--- src/rtl/wb_pwm_multi_if.sv ---
// Wishbone B4 pipelined bus bundle for wb_pwm_multi: master drives the request
// side, slave returns registered read data and acknowledge.
interface wb_pwm_multi_if;
  logic        i_wb_cyc;
  logic        i_wb_stb;
  logic        i_wb_we;
  logic [31:0] i_wb_addr;
  logic [31:0] i_wb_data;
  logic [31:0] o_wb_data;
  logic        o_wb_stall;
  logic        o_wb_ack;

  modport master (
    output i_wb_cyc, i_wb_stb, i_wb_we, i_wb_addr, i_wb_data,
    input  o_wb_data, o_wb_stall, o_wb_ack
  );

  modport slave (
    input  i_wb_cyc, i_wb_stb, i_wb_we, i_wb_addr, i_wb_data,
    output o_wb_data, o_wb_stall, o_wb_ack
  );
endinterface

--- src/rtl/wb_pwm_multi.sv ---
// Wishbone-controlled multi-channel PWM with shared prescaled period counter.
// Define WB_PWM_SYNC_UPDATE_EN to defer duty changes to period boundaries.
module wb_pwm_multi #(
  parameter int CHANNELS   = 3,
  parameter int WIDTH      = 8,
  parameter int PRESCALE_W = 16
) (
  input  logic                i_wb_clk,
  input  logic                i_wb_rst_n,
  wb_pwm_multi_if.slave       bus,
  output logic [CHANNELS-1:0] o_pwm
);

  localparam logic [WIDTH-1:0] CNT_MAX = '1;

  logic       req;
  logic       wr;
  logic [7:0] idx;
  logic       clr;
  logic       unused_ok;

  assign req       = bus.i_wb_cyc & bus.i_wb_stb;
  assign wr        = req & bus.i_wb_we;
  assign idx       = bus.i_wb_addr[7:0];
  assign clr       = wr && (idx == 8'd0) && bus.i_wb_data[2];
  assign unused_ok = ^{bus.i_wb_addr, bus.i_wb_data};

  logic                  en_q, inv_q;
  logic [PRESCALE_W-1:0] pre_q;
  logic [WIDTH-1:0]      duty_q [CHANNELS];
  logic [WIDTH-1:0]      act_duty [CHANNELS];

  logic [PRESCALE_W-1:0] pcnt_q, pcnt_d;
  logic [WIDTH-1:0]      cnt_q, cnt_d;
  logic                  tick;

  logic                  ack_q;
  logic [31:0]           rdata_q, rdata_d;
  logic [CHANNELS-1:0]   pwm_q, pwm_d;

  assign tick = (pcnt_q == pre_q);

  // Bus stage: register writes and the registered read/ack land on the same edge
  always_comb begin
    rdata_d = '0;
    if (req) begin
      if (idx == 8'd0) begin
        rdata_d[2:0] = {1'b0, inv_q, en_q};
      end else if (idx == 8'd1) begin
        rdata_d[PRESCALE_W-1:0] = pre_q;
      end else begin
        for (int n = 0; n < CHANNELS; n++) begin
          if (idx == 8'(n + 2)) rdata_d[WIDTH-1:0] = duty_q[n];
        end
      end
    end
  end

  always_ff @(posedge i_wb_clk or negedge i_wb_rst_n) begin
    if (!i_wb_rst_n) begin
      ack_q   <= 1'b0;
      rdata_q <= '0;
      en_q    <= 1'b0;
      inv_q   <= 1'b0;
      pre_q   <= '0;
      for (int n = 0; n < CHANNELS; n++) duty_q[n] <= '0;
    end else begin
      ack_q   <= req;
      rdata_q <= rdata_d;
      if (wr && idx == 8'd0) begin
        en_q  <= bus.i_wb_data[0];
        inv_q <= bus.i_wb_data[1];
      end
      if (wr && idx == 8'd1) pre_q <= bus.i_wb_data[PRESCALE_W-1:0];
      for (int n = 0; n < CHANNELS; n++) begin
        if (wr && idx == 8'(n + 2)) duty_q[n] <= bus.i_wb_data[WIDTH-1:0];
      end
    end
  end

  assign bus.o_wb_ack   = ack_q;
  assign bus.o_wb_data  = rdata_q;
  assign bus.o_wb_stall = 1'b0;

  // Counter stage: CLR overrides counting, disable holds both counters at zero
  always_comb begin
    pcnt_d = pcnt_q;
    cnt_d  = cnt_q;
    if (!en_q || clr) begin
      pcnt_d = '0;
      cnt_d  = '0;
    end else if (tick) begin
      pcnt_d = '0;
      cnt_d  = cnt_q + WIDTH'(1);
    end else begin
      pcnt_d = pcnt_q + PRESCALE_W'(1);
    end
  end

  always_ff @(posedge i_wb_clk or negedge i_wb_rst_n) begin
    if (!i_wb_rst_n) begin
      pcnt_q <= '0;
      cnt_q  <= '0;
    end else begin
      pcnt_q <= pcnt_d;
      cnt_q  <= cnt_d;
    end
  end

`ifdef WB_PWM_SYNC_UPDATE_EN
  // Shadow duty reloads only when the counter wraps, or freely while stopped
  logic [WIDTH-1:0] act_q [CHANNELS];
  logic             act_load;

  assign act_load = !en_q || (tick && (cnt_q == CNT_MAX));

  always_ff @(posedge i_wb_clk or negedge i_wb_rst_n) begin
    if (!i_wb_rst_n) begin
      for (int n = 0; n < CHANNELS; n++) act_q[n] <= '0;
    end else if (act_load) begin
      for (int n = 0; n < CHANNELS; n++) act_q[n] <= duty_q[n];
    end
  end

  always_comb begin
    for (int n = 0; n < CHANNELS; n++) act_duty[n] = act_q[n];
  end
`else
  logic unused_max;
  assign unused_max = ^CNT_MAX;

  always_comb begin
    for (int n = 0; n < CHANNELS; n++) act_duty[n] = duty_q[n];
  end
`endif

  // Output stage: one register between the compare and the pins
  always_comb begin
    pwm_d = '0;
    for (int n = 0; n < CHANNELS; n++) begin
      pwm_d[n] = (en_q && (act_duty[n] > cnt_q)) ^ inv_q;
    end
  end

  always_ff @(posedge i_wb_clk or negedge i_wb_rst_n) begin
    if (!i_wb_rst_n) pwm_q <= '0;
    else             pwm_q <= pwm_d;
  end

  assign o_pwm = pwm_q;

endmodule

--- src/flat_wrapper.sv ---
// flat-port wrapper written by rule: the top's interface ports become plain ports
module wb_pwm_multi_flat 
#(
  parameter int CHANNELS   = 3,
  parameter int WIDTH      = 8,
  parameter int PRESCALE_W = 16
)
  (i_wb_clk, i_wb_rst_n, o_pwm, bus_i_wb_cyc, bus_i_wb_stb, bus_i_wb_we, bus_i_wb_addr, bus_i_wb_data, bus_o_wb_data, bus_o_wb_stall, bus_o_wb_ack);
  wb_pwm_multi_if bus_i ();
  input  logic i_wb_clk;
  input  logic i_wb_rst_n;
  output logic [CHANNELS-1:0] o_pwm;
  input wire logic [$bits(bus_i.i_wb_cyc)-1:0] bus_i_wb_cyc;
  input wire logic [$bits(bus_i.i_wb_stb)-1:0] bus_i_wb_stb;
  input wire logic [$bits(bus_i.i_wb_we)-1:0] bus_i_wb_we;
  input wire logic [$bits(bus_i.i_wb_addr)-1:0] bus_i_wb_addr;
  input wire logic [$bits(bus_i.i_wb_data)-1:0] bus_i_wb_data;
  output wire logic [$bits(bus_i.o_wb_data)-1:0] bus_o_wb_data;
  output wire logic [$bits(bus_i.o_wb_stall)-1:0] bus_o_wb_stall;
  output wire logic [$bits(bus_i.o_wb_ack)-1:0] bus_o_wb_ack;
  assign bus_i.i_wb_cyc = bus_i_wb_cyc;
  assign bus_i.i_wb_stb = bus_i_wb_stb;
  assign bus_i.i_wb_we = bus_i_wb_we;
  assign bus_i.i_wb_addr = bus_i_wb_addr;
  assign bus_i.i_wb_data = bus_i_wb_data;
  assign bus_o_wb_data = bus_i.o_wb_data;
  assign bus_o_wb_stall = bus_i.o_wb_stall;
  assign bus_o_wb_ack = bus_i.o_wb_ack;
  wb_pwm_multi #(.CHANNELS(CHANNELS), .WIDTH(WIDTH), .PRESCALE_W(PRESCALE_W)) u_core (.i_wb_clk(i_wb_clk), .i_wb_rst_n(i_wb_rst_n), .bus(bus_i), .o_pwm(o_pwm));
endmodule
--- config.mk ---
export PLATFORM = ihp-sg13g2
export DESIGN_NAME = wb_pwm_multi_flat
export DESIGN_NICKNAME = d
export VERILOG_FILES = /design/src/rtl/wb_pwm_multi_if.sv /design/src/rtl/wb_pwm_multi.sv /design/src/flat_wrapper.sv
export SDC_FILE = /design/constraint.sdc
export NUM_CORES = 1
export LEC_CHECK = 0
export BUFFER_PORTS_ARGS = -buffer_cell sg13g2_buf_2
export CORE_UTILIZATION = 45
export CTS_BUF_LIST = sg13g2_buf_8
export CTS_CLUSTER_SIZE = 5
export DETAILED_ROUTE_END_ITERATION = 6
export PLACE_DENSITY = 0.69
export SYNTH_ARGS = -nofsm -noshare
export SYNTH_HDL_FRONTEND = slang
export SYNTH_SLANG_ARGS = --single-unit
export TNS_END_PERCENT = 30
--- constraint.sdc ---
create_clock -name i_wb_clk -period 2.4 [get_ports i_wb_clk]
set_clock_uncertainty 0.1 [all_clocks]
set_input_delay 0.36 -clock i_wb_clk [delete_from_list [all_inputs] [get_ports i_wb_clk]]
set_output_delay 0.36 -clock i_wb_clk [all_outputs]
set_load 0.02 [all_outputs]
## After elaboration in Yosys (flattened, before gate mapping)

Cells that the tools add are included.

| storage, ports and cells | value |
|---|---|
| register bits | 86 |
| bits of input ports | 69 |
| word-level logic and storage cells | 51 |

| operators by class | value |
|---|---|
| add/subtract/negate cells | 2 |
| $lt $le $gt $ge | 3 |
| eq/ne operators | 5 |
| multiplexer cells | 12 |
| bitwise logic cells | 5 |
| reductions and logical operators | 13 |

Operators with widths:

| operator | count |
|---|---|
| $mux W8 | 7 |
| $mux W16 | 3 |
| $gt A8 B8 Y1 | 3 |
| $add A16 B1 Y16 const B | 1 |
| $eq A16 B16 Y1 | 1 |
| $eq A8 B2 Y1 const B | 2 |
| $mux W13 | 1 |
| $logic_and A1 B1 Y1 | 9 |
| $add A8 B1 Y8 const B | 1 |
| $eq A8 B1 Y1 const B | 1 |
| $eq A8 B3 Y1 const B | 1 |
| $logic_not A8 Y1 | 1 |
| $mux W3 | 1 |
| $xor A1 B1 Y1 | 3 |
| $and A1 B1 Y1 | 2 |
| $reduce_bool A2 Y1 | 1 |
| $logic_not A1 Y1 | 1 |
| $logic_or A1 B1 Y1 | 1 |

## Longest topological paths before layout

Gate-level depths: netlist (run 1).

| logic depth | value |
|---|---|
| word-level depth | 7 |
| mapped depth | 10 |

## Least setup slack after synthesis (run 1)

No wires, ideal clock.

| path | value |
|---|---|
| kind | input port to flip-flop |
| start | input port bus_i_wb_addr[3] |
| end | register u_core.pre_q[6] |
| library setup time | 0.122 ns |
| data arrival time | 1.447 ns |
| path slack | 0.731 ns |
| cell stages on the path | 8 |
| buffers on the path | 2 |
| cells stage by stage | or4_1 > nor3_1 > nand2_1 > nor2_2 > and2_1 > buf_8 > buf_8 > mux2_1 |

| on the way | value |
|---|---|
| cells in the longest elaborated chain, start to end | 2 |

RTL lines:

| what | line | source |
|---|---|---|
| start: declaration | flat_wrapper.sv:16 | `input wire logic [$bits(bus_i.i_wb_addr)-1:0] bus_i_wb_addr;` |
| $eq A8 B1 Y1 | wb_pwm_multi.sv:74 | `if (wr && idx == 8'd1) pre_q <= bus.i_wb_data[PRESCALE_W-1:0];` |
| $logic_and A1 B1 Y1 | wb_pwm_multi.sv:74 |  |
| end signal: assignment | wb_pwm_multi.sv:74 |  |
| end: declaration | wb_pwm_multi.sv:29 | `logic [PRESCALE_W-1:0] pre_q;` |

No other way between the ends.
A chain may end at the register's enable or synchronous reset.

## Worst setup path after layout (run 1)

| path | value |
|---|---|
| start | register u_core.pcnt_q[9] |
| end | register u_core.cnt_q[7] |

| on the way | value |
|---|---|
| cells in the longest elaborated chain, start to end | 2 |

RTL lines:

| what | line | source |
|---|---|---|
| start: declaration | wb_pwm_multi.sv:33 | `logic [PRESCALE_W-1:0] pcnt_q, pcnt_d;` |
| start signal: assignment | wb_pwm_multi.sv:105 | `pcnt_q <= pcnt_d;` |
| $eq A16 B16 Y1 | wb_pwm_multi.sv:41 | `assign tick = (pcnt_q == pre_q);` |
| $reduce_bool A2 Y1 (no line) | -- |  |
| end signal: assignment | wb_pwm_multi.sv:106 | `cnt_q <= cnt_d;` |
| end: declaration | wb_pwm_multi.sv:34 | `logic [WIDTH-1:0] cnt_q, cnt_d;` |

No other way between the ends.

==> results of run 1 <==
-- cells in the mapped netlist --
cell	number	area (um^2)
inv_1	26	142
nor3_1	5	45.4
nor2b_1	5	45.4
o21ai_1	16	145
tielo	1	7.26
and3_1	2	25.4
a21o_1	1	12.7
nor2_2	2	21.8
xnor2_1	15	218
mux2_1	40	726
nor4_2	1	21.8
a22oi_1	11	119
a21oi_1	11	99.8
nand3b_1	2	25.4
or4_1	1	14.5
nand2b_1	14	127
and2_1	15	136
buf_1	36	261
a221oi_1	14	203
nor4_1	5	54.4
nand3_1	11	99.8
nor2_1	44	319
nand4_1	8	87.1
and4_1	2	29.0
xor2_1	33	479
nor3_2	3	49.0
buf_2	2	18.1
nand2_1	27	196
buf_8	5	118
dfrbpq_1	86	4210
-- how the worst max path moves through the flow --
| stage | from | end | slack (ns) |
|---|---|---|---|
| 2_1_floorplan | bus_i_wb_addr[3] | u_core.pre_q[6]$_DFFE_PN0P_ | 0.73 |
| 3_3_place_gp | bus_i_wb_addr[3] | u_core.pre_q[10]$_DFFE_PN0P_ | 0.58 |
| 3_5_place_dp | bus_i_wb_addr[3] | u_core.pcnt_q[10]$_DFF_PN0_ | 0.54 |
| 4_1_cts | u_core.pre_q[11]$_DFFE_PN0P_ | u_core.cnt_q[7]$_DFFE_PN0P_ | 0.60 |
| 5_1_grt | u_core.pcnt_q[9]$_DFF_PN0_ | u_core.cnt_q[7]$_DFFE_PN0P_ | 0.46 |
| 6_report | u_core.pcnt_q[9]$_DFF_PN0_ | u_core.cnt_q[7]$_DFFE_PN0P_ | 0.60 |
-- power groups by stage --
stage | Sequential [mW] | Clock (mW) | Combinational (mW)
floorplan | 1.97 | 0 | 0.0474
CTS | 1.95 | 0.918 | 0.0984
global route | 1.95 | 0.979 | 0.109
finish | 1.96 | 0.908 | 0.0985
global placement | 1.97 | 0 | 0.0947
detailed placement | 1.97 | 0 | 0.0979
-- cells by family (layout without fill, tap and decap cells) --
family / after synthesis / in the layout / synth area share
mux: 40 / 40 / 0.0901
simple gates: 147 / 147 / 0.161
flops: 86 / 86 / 0.523
other cells: 1 / 17 / 0.000901
compound gates: 53 / 53 / 0.0720
xor+xnor: 48 / 48 / 0.0865
buf+inv: 69 / 131 / 0.0669
-- layout make-up --
| type | instances | area share |
|---|---|---|
| clock buffers | 17 | 0.0451 |
| clock inverters | 10 | 0.00612 |
| inverters | 26 | 0.0159 |
| multi-input cells | 288 | 0.371 |
| flip-flops and latches | 86 | 0.474 |
| tie cells | 17 | 0.0139 |
| repair buffers | 78 | 0.0737 |
-- stage by stage --
| step | utilization | worst slack (ns) |
|---|---|---|
| final | 0.503 | 0.604 |
| after global routing | 0.503 | 0.460 |
| after CTS | 0.503 | 0.599 |
| after detailed placement | 0.478 | 0.544 |
| after global placement | 0.478 | 0.584 |
| after floorplan | - | 0.731 |
-- critical path, delay by kind of cell, from the launching register on --
kind | cells | cell delay, ns
flip-flops | 1 | 0.22
XOR/XNOR | 2 | 0.24
AND/OR/NAND/NOR | 5 | 1.11
-- state kept, by name, summed over array words and instances (netlist names) --
name,count
u_core.act_duty,24
u_core.bus.o_wb_data,16
u_core.pcnt_q,16
u_core.pre_q,16
u_core.cnt_q,8
u_core.o_pwm,3
u_core.bus.o_wb_ack,1
u_core.en_q,1
u_core.inv_q,1
-- cell usage in the layout (no fill, tap or decap), types with 15 or more instances in the layout --
master / count
and2_1: 15
buf_1: 29
buf_2: 49
buf_8: 17
dfrbpq_1: 86
inv_1: 36
mux2_1: 40
nand2_1: 27
nor2_1: 44
o21ai_1: 16
tielo: 17
xnor2_1: 15
xor2_1: 33
-- metal layers --
| layer | up-vias | track usage | routed length [um] |
|---|---|---|---|
| Metal1 | 1677 | - | - |
| Metal2 | 1515 | 0.168 | 7050 |
| Metal3 | 68 | 0.115 | 6660 |
| Metal5 | - | 0 | 0 |
| Metal4 | 0 | 0.00144 | 404 |
==> impl_metrics.tcl, run 1 <==
set metrics [dict create \
    outcome "finished with violations" \
    violations "fanout limit" \
    n_fill_cell 996 \
    seqCellArea_um2 4210 \
    hpwl_um 10900 \
    min-delay-start "u_core.pre_q[12]$_DFFE_PN0P_" \
    cts_hold_buf 0 \
    ctsRootBufferMaster "buf_8" \
    synthCells 444 \
    setup.worst_path.start_class "register" \
    worst_r2r_path_depth 7 \
    crit_slowest_cell "nand4_1" \
    ys_warn_count 1 \
    grt_pass1_wl_um 22300 \
    start_util 0.457 \
    io-pin-count 106 \
    rows 35 \
    n_tap_cell 0 \
    power_frac_seq 0.660 \
    grt_pass1_vias 3413 \
    worst-setup-path-type "register to register" \
    drc 0 \
    worstPathMaxFanout 5 \
    worstPathRequired_ns 2.40 \
    setup_viol 0 \
    yosysSeqAreaShare 0.523 \
    drv_cap 0 \
    p_comb_frac 0.033 \
    rrSetupSlack_ns 0.60 \
    portBuffers 48 \
    fin_crit_ns 1.80 \
    drive_gt1_frac 0.138 \
    routabilityCongestion 0.487 \
    die_w_um 169 \
    report.final.hold_viol_count 0 \
    whs_ns 0.200 \
    first_pass_iters 4 \
    slew_headroom 0.853 \
    worst_hold_path.endpoint "u_core.bus.o_wb_data[12]$_DFF_PN0_" \
    slowest_delay_ns 0.36 \
    wl_per_cell_um 27.0 \
    postCtsSetupBuffers 0 \
    internal_power_mw 2.51 \
    num-nets-final 583 \
    critical_path.endpoint_type "register" \
    cts_buffers 17 \
    place_inst 495 \
    syn2layout_area_growth_pct 10.3 \
    p_leak_nw 593 \
    regToRegEndpoint "u_core.cnt_q[7]$_DFFE_PN0P_" \
    clock_latency_ns 0.23 \
    p_sw_frac 0.153 \
    fin_area_um2 8890 \
    drtIter0Drc 193 \
    path_cells "xor2_1 -> nor4_1 -> nand4_1 -> nor4_2 -> nand4_1 -> xnor2_1 -> nor2_1" \
    clock_path_buffers 2 \
    rsz0062_at_grt "false" \
    irDropWorstVdd_mv 2.50 \
    die-area_um2 28500 \
    cts_resized 0 \
    synth.distinct_cells 30 \
    min_period_over_period 0.748 \
    power_mw 2.96 \
    crit_top_cell "nand4_1" \
    grt_max_degree 17 \
    switching_power_mw 0.452 \
    drt_wl_total_um 14100 \
    num_vias 3260 \
    rr_startpoint "u_core.pcnt_q[9]$_DFF_PN0_" \
    p_per_area_nw_per_um2 333 \
    antennaDiodeCount 0 \
    multi_input_area_um2 3300 \
    placedInstanceArea_um2 8430 \
    antenna_found_initial 0 \
    synth-seq-cells 86 \
    worst_pin_slew_ns 0.370 \
    slew_viol_final 0 \
    drv_fanout 1 \
    synth_area_um2 8060 \
    clkPwrFrac 0.307 \
    grt_remaining_overflow 0 \
    cts_max_level 4 \
    clkSinkCount 86 \
    vias_per_cell 6.25 \
    die_y_um 169 \
    fp.coreArea_um2 17700 \
    timing.fmax_mhz 557 \
    avgSynthCellArea_um2 18.2 \
    ant_nets 0 \
    cts.clk_slew.worst_paths_ns 0.03 \
    fin_setup_tns_ns 0 \
    cts_tree "done" \
    hold_path_depth 1 \
    worst-endpoint-arrival_ns 1.79 \
    hold_class "register to register" \
    fin_cells 522 \
    grtUsageTotal 0.0698 \
]
No activity file was read; power rests on OpenSTA's default activity.
==> run 2: changes to the inputs <==
PLACE_DENSITY = 0.72   (was 0.69)
clock period = 1.5 ns   (was 2.4 ns; I/O delays follow)
==> run 2 against run 1 <==
  * The flow still finishes with violations (fanout limit)
  * Combinational power increased by 76%
  * Clock power increased by 59%
  * Sequential cell count unchanged
  * Utilization increased by 3.1 points
==> impl_metrics.tcl, run 2 (synthesis gave the netlist of run 1 again) <==
set metrics [dict create \
    p_comb_frac 0.037 \
    setup_viol 0 \
    die-area_um2 28500 \
    syn2layout_area_growth_pct 17.1 \
    clock_path_buffers 2 \
    routabilityCongestion 0.507 \
    clock_latency_ns 0.23 \
    worstPathMaxFanout 3 \
    power_frac_seq 0.660 \
    antenna_found_initial 0 \
    min-delay-start "bus_i_wb_data[10]" \
    violations "fanout limit" \
    clkSinkCount 86 \
    critPathTopFamily "simple AND/OR/NAND/NOR gates" \
    grtUsageTotal 0.0727 \
    report.final.hold_viol_count 0 \
    fin_crit_ns 1.49 \
    die_w_um 169 \
    irDropWorstVdd_mv 14.7 \
    critical_path.endpoint_type "register" \
    slowest_delay_ns 0.19 \
    grt_pass1_vias 3623 \
    drc 0 \
    crit_slowest_cell "dfrbpq_2" \
    ctsRootBufferMaster "buf_8" \
    rrSetupSlack_ns 0.009 \
    slew_headroom 0.908 \
    worst_r2r_path_depth 9 \
    first_pass_iters 4 \
    p_leak_nw 572 \
    start_util 0.457 \
    worst-setup-path-type "register to register" \
    worst_pin_slew_ns 0.231 \
    worstPathRequired_ns 1.50 \
    hold_path_depth 2 \
    num-nets-final 635 \
    cts.clk_slew.worst_paths_ns 0.03 \
    drv_fanout 1 \
    io-pin-count 106 \
    seqCellArea_um2 4220 \
    fp.coreArea_um2 17700 \
    placedInstanceArea_um2 8890 \
    switching_power_mw 0.714 \
    drt_wl_total_um 14700 \
    p_sw_frac 0.151 \
    path_cells "xor2_1 -> nor4_2 -> nand4_1 -> buf_4 -> nor4_2 -> buf_2 -> nand2_2 -> xnor2_1 -> nor2_1" \
    min_period_over_period 0.994 \
    num_vias 3477 \
    p_per_area_nw_per_um2 502 \
    drtIter0Drc 172 \
    final_cell_mix "84 x dfrbpq_1, 68 x buf_1, 55 x buf_2, 44 x nor2_1, 40 x mux2_1" \
    fin_setup_tns_ns 0 \
    hold_class "primary input to register" \
    cts_buffers 17 \
    crit_top_cell "nor4_2" \
    vias_per_cell 6.06 \
    place_ws_ns -0.0757 \
    final_common_cell "dfrbpq_1" \
    worst-endpoint-arrival_ns 1.49 \
    outcome "finished with violations" \
    regToRegEndpoint "u_core.cnt_q[5]$_DFFE_PN0P_" \
    rows 35 \
    n_tap_cell 0 \
    drv_cap 0 \
    slew_viol_final 0 \
    portBuffers 48 \
    worst_hold_path.endpoint "u_core.pre_q[10]$_DFFE_PN0P_" \
    final_core_util 0.535 \
    clkPwrFrac 0.304 \
    timing.fmax_mhz 671 \
    rsz0062_at_grt "true" \
    largest_register_ff_count 24 \
    die_y_um 169 \
    rr_startpoint "u_core.pre_q[8]$_DFFE_PN0P_" \
    path_depth 9 \
    fin_area_um2 9440 \
    drive_gt1_frac 0.167 \
    hpwl_um 11600 \
    grt_remaining_overflow 0 \
    wl_per_cell_um 25.6 \
    n_fill_cell 935 \
    cts_max_level 4 \
    setup.worst_path.start_class "register" \
    cts_hold_buf 0 \
    ant_nets 0 \
    cts_tree "done" \
    internal_power_mw 4.03 \
    multi_input_area_um2 3370 \
    grt_pass1_wl_um 23300 \
    antennaDiodeCount 0 \
    worst-path-buf-inv 2 \
    setup_ws_ns 0.00931 \
    grt_max_degree 17 \
]
## run 2: changes by cell type in the layout (fill, tap and decap cells not counted), sizes merged
cell  delta
buf     +52
## run 2: layout make-up
type | count | share of cell area
sequential | 86 | 0.447
clock inverter | 10 | 0.00577
inverter | 26 | 0.0150
timing repair buffer | 130 | 0.120
tie | 17 | 0.0131
clock buffer | 17 | 0.0425
multi-input combinational | 288 | 0.357
## run 2: worst register-to-register path, delay by kind of cell, from the launching register on
family                    cells  stage delay, ns
xor gates and xnor gates      2            0.20
buffers and inverters         2            0.25
and+or+nand+nor               5            0.63
DFF                           1            0.19
## run 2: through the flow
step | hold WS, ns | instances | power [mW]
final | 0.0844 | 574 | 4.74
after global routing | 0.0642 | 574 | 4.87
after CTS | 0.0696 | 573 | 4.76
after detailed placement | 0.213 | 545 | 3.33
after global placement | 0.219 | 545 | 3.32
after floorplan | 0.173 | 460 | 3.23
## run 2: timing repair
| action | CTS | global route |
|---|---|---|
| cloned | 0 | 0 |
| endpoints found under the setup margin | 14 | 20 |
| setup buffers | 1 | 1 |
| resized for setup | 2 | 9 |
| pin swaps | 1 | 8 |
## run 2: power groups by stage
| stage | clock [mW] | sequential [mW] | combinational (mW) |
|---|---|---|---|
| 2_1_floorplan | 0 | 3.16 | 0.0760 |
| 3_3_place_gp | 0 | 3.16 | 0.165 |
| 3_5_place_dp | 0 | 3.16 | 0.169 |
| 4_1_cts | 1.46 | 3.13 | 0.171 |
| 5_1_grt | 1.55 | 3.13 | 0.191 |
| 6_report | 1.44 | 3.13 | 0.173 |
## run 2: worst max-delay path by stage
stage | endpoint | slack, ns | start
after detailed placement | u_core.cnt_q[5]$_DFFE_PN0P_ | -0.08 | u_core.pre_q[11]$_DFFE_PN0P_
final | u_core.cnt_q[5]$_DFFE_PN0P_ | 0.009 | u_core.pre_q[8]$_DFFE_PN0P_
after global routing | u_core.pcnt_q[15]$_DFF_PN0_ | -0.11 | u_core.pcnt_q[2]$_DFF_PN0_
after CTS | u_core.cnt_q[5]$_DFFE_PN0P_ | 0.003 | u_core.pre_q[10]$_DFFE_PN0P_
after floorplan | u_core.pcnt_q[15]$_DFF_PN0_ | -0.08 | u_core.pcnt_q[0]$_DFF_PN0_
after global placement | u_core.cnt_q[5]$_DFFE_PN0P_ | -0.03 | u_core.pre_q[11]$_DFFE_PN0P_
## run 2: metal layers
metal	wire length, um	share of wire	GRT usage	vias up
Metal4	684	0.047	0.00208	0
Metal1	-	-	-	1783
Metal5	0	0	0	-
Metal2	7150	0.49	0.178	1583
Metal3	6840	0.47	0.118	111
==> run 3: changes to the inputs <==
BUFFER_PORTS_ARGS = -buffer_cell sg13g2_buf_4   (was -buffer_cell sg13g2_buf_2)
SLEW_MARGIN = 20   (was default)
==> run 3 against run 2 <==
  * The flow still finishes with violations (fanout limit)
  * Via count shrank 2.1%
  * Register-to-register slack improved by 0.02 ns
  * Design area rose by 2.8%
  * Sequential power about the same
  * Critical endpoint unchanged
  * Critical path type unchanged
  * Final cell count grew 0.17%
  * Non-clock buffer count increased by 1
  * Sequential share of layout area shrank 1.2 points
==> impl_metrics.tcl, run 3 (synthesis gave the netlist of run 1 again) <==
set metrics [dict create \
    seqCellArea_um2 4220 \
    internal_power_mw 4.04 \
    min_period_over_period 0.983 \
    grt-busiest-layer "Metal2" \
    n_tap_cell 0 \
    grt_pass1_vias 3586 \
    antenna_found_initial 0 \
    routabilityCongestion 0.508 \
    first_pass_iters 4 \
    clkSinkCount 86 \
    ctsRootBufferMaster "buf_8" \
    setup.worst_path.start_class "register" \
    multi_input_area_um2 3360 \
    clock_latency_ns 0.23 \
    fin_crit_ns 1.47 \
    drc 0 \
    outcome "finished with violations" \
    power_frac_seq 0.658 \
    grt_remaining_overflow 0 \
    drive_gt1_frac 0.165 \
    drv_cap 0 \
    hpwl_um 11400 \
    num_vias 3404 \
    final_common_cell "dfrbpq_1" \
    die_w_um 169 \
    p_comb_frac 0.040 \
    cts_max_level 4 \
    rsz0062_at_grt "true" \
    drt_wl_total_um 14200 \
    irDropWorstVdd_mv 6.85 \
    worstPathRequired_ns 1.50 \
    grtUsageTotal 0.0704 \
    worst-endpoint-arrival_ns 1.48 \
    drv_fanout 1 \
    fp.coreArea_um2 17700 \
    p_per_area_nw_per_um2 490 \
    clock_path_buffers 2 \
    largest_register_ff_count 24 \
    grt_max_degree 17 \
    report.final.hold_viol_count 0 \
    antennaDiodeCount 0 \
    cts_tree "done" \
    switching_power_mw 0.711 \
    violations "fanout limit" \
    die_y_um 169 \
    worst_pin_slew_ns 0.223 \
    worst-setup-path-type "register to register" \
    portBuffers 48 \
    critical_path.endpoint_type "register" \
    rows 35 \
    cts.clk_slew.worst_paths_ns 0.03 \
    syn2layout_area_growth_pct 20.3 \
    drtIter0Drc 157 \
    setup_viol 0 \
    num-nets-final 636 \
    wl_per_cell_um 24.8 \
    clkPwrFrac 0.302 \
    fin_setup_tns_ns 0 \
    vias_per_cell 5.92 \
    slew_viol_final 0 \
    slew_headroom 0.911 \
    metal2_usage 0.171 \
    grt.metal3_usage 0.116 \
    n_fill_cell 953 \
    timing.fmax_mhz 678 \
    p_leak_nw 555 \
    gr-usage-metal4 0 \
    p_sw_frac 0.149 \
    start_util 0.457 \
    grt_pass1_wl_um 22700 \
    worstPathMaxFanout 3 \
    cts_buffers 17 \
    die-area_um2 28500 \
    final_core_util 0.549 \
    cts_hold_buf 0 \
    hold_class "primary input to register" \
    ant_nets 0 \
    final_cell_mix "82 x dfrbpq_1, 71 x buf_1, 51 x buf_4, 44 x nor2_1, 40 x mux2_1" \
    io-pin-count 106 \
]
## run 3: path summary, 6_finish.rpt
check / slack (ns) / start / cells after the start / end
min in group asynchronous: 0.10 / i_wb_rst_n / 1 / u_core.o_pwm[0]$_DFF_PN0_
setup / recovery: 0.03 / u_core.pre_q[11]$_DFFE_PN0P_ / 9 / u_core.cnt_q[5]$_DFFE_PN0P_
setup reg to reg: 0.03 / u_core.pre_q[11]$_DFFE_PN0P_ / 9 / u_core.cnt_q[5]$_DFFE_PN0P_
max in group asynchronous: 0.75 / i_wb_rst_n / 3 / u_core.pcnt_q[2]$_DFF_PN0_
hold reg to reg: 0.23 / u_core.act_duty[1]$_DFFE_PN0P_ / 2 / u_core.act_duty[1]$_DFFE_PN0P_
hold / removal: 0.07 / bus_i_wb_data[4] / 3 / u_core.act_duty[4]$_DFFE_PN0P_
## run 3: area by class of cell
class	instances	area share
clock buffer	17	0.0413
multi-input combinational	288	0.347
sequential	86	0.435
timing repair buffer	131	0.144
clock inverter	10	0.00561
tie	17	0.0127
inverter	26	0.0146
## run 3: power groups by stage
| stage | Combinational [mW] | Sequential [mW] | Clock (mW) |
|---|---|---|---|
| detailed placement | 0.186 | 3.16 | 0 |
| global placement | 0.182 | 3.16 | 0 |
| CTS | 0.187 | 3.13 | 1.46 |
| finish | 0.190 | 3.13 | 1.44 |
| global route | 0.208 | 3.13 | 1.56 |
| floorplan | 0.0760 | 3.16 | 0 |
## run 3: critical path, stage by stage (launching register included)
cell and delay (ns):
dfrbpq_2 0.19, xor2_1 0.11, nor4_2 0.20, nand4_1 0.15
buf_4 0.12, nor4_2 0.15, buf_1 0.13, nand2_2 0.05
xnor2_1 0.09, nor2_1 0.06
## run 3: repair_timing
action,CTS,global route
gates resized for setup,1,10
setup endpoints to repair,10,21
setup buffers,1,1
pin swaps,2,10
## run 3: metrics by stage
step                power [mW]  std cells  worst slack (ns)  hold slack [ns]  cell area [um^2]
global placement          3.34        546           -0.0321            0.222              9160
floorplan                 3.23        460           -0.0847            0.173              8180
CTS                       4.78        574           0.00868           0.0702              9630
finish                    4.75        575            0.0251           0.0745              9700
global route              4.90        575           -0.0716           0.0633              9700
detailed placement        3.34        546           -0.0706            0.227              9160
## run 3: routing by layer
| metal | vias up | part of all wire | routed length (um) |
|---|---|---|---|
| Metal5 | - | 0.00098 | 14 |
| Metal4 | 2 | 0.030 | 431 |
| Metal3 | 88 | 0.47 | 6660 |
| Metal2 | 1523 | 0.50 | 7140 |
| Metal1 | 1791 | - | - |
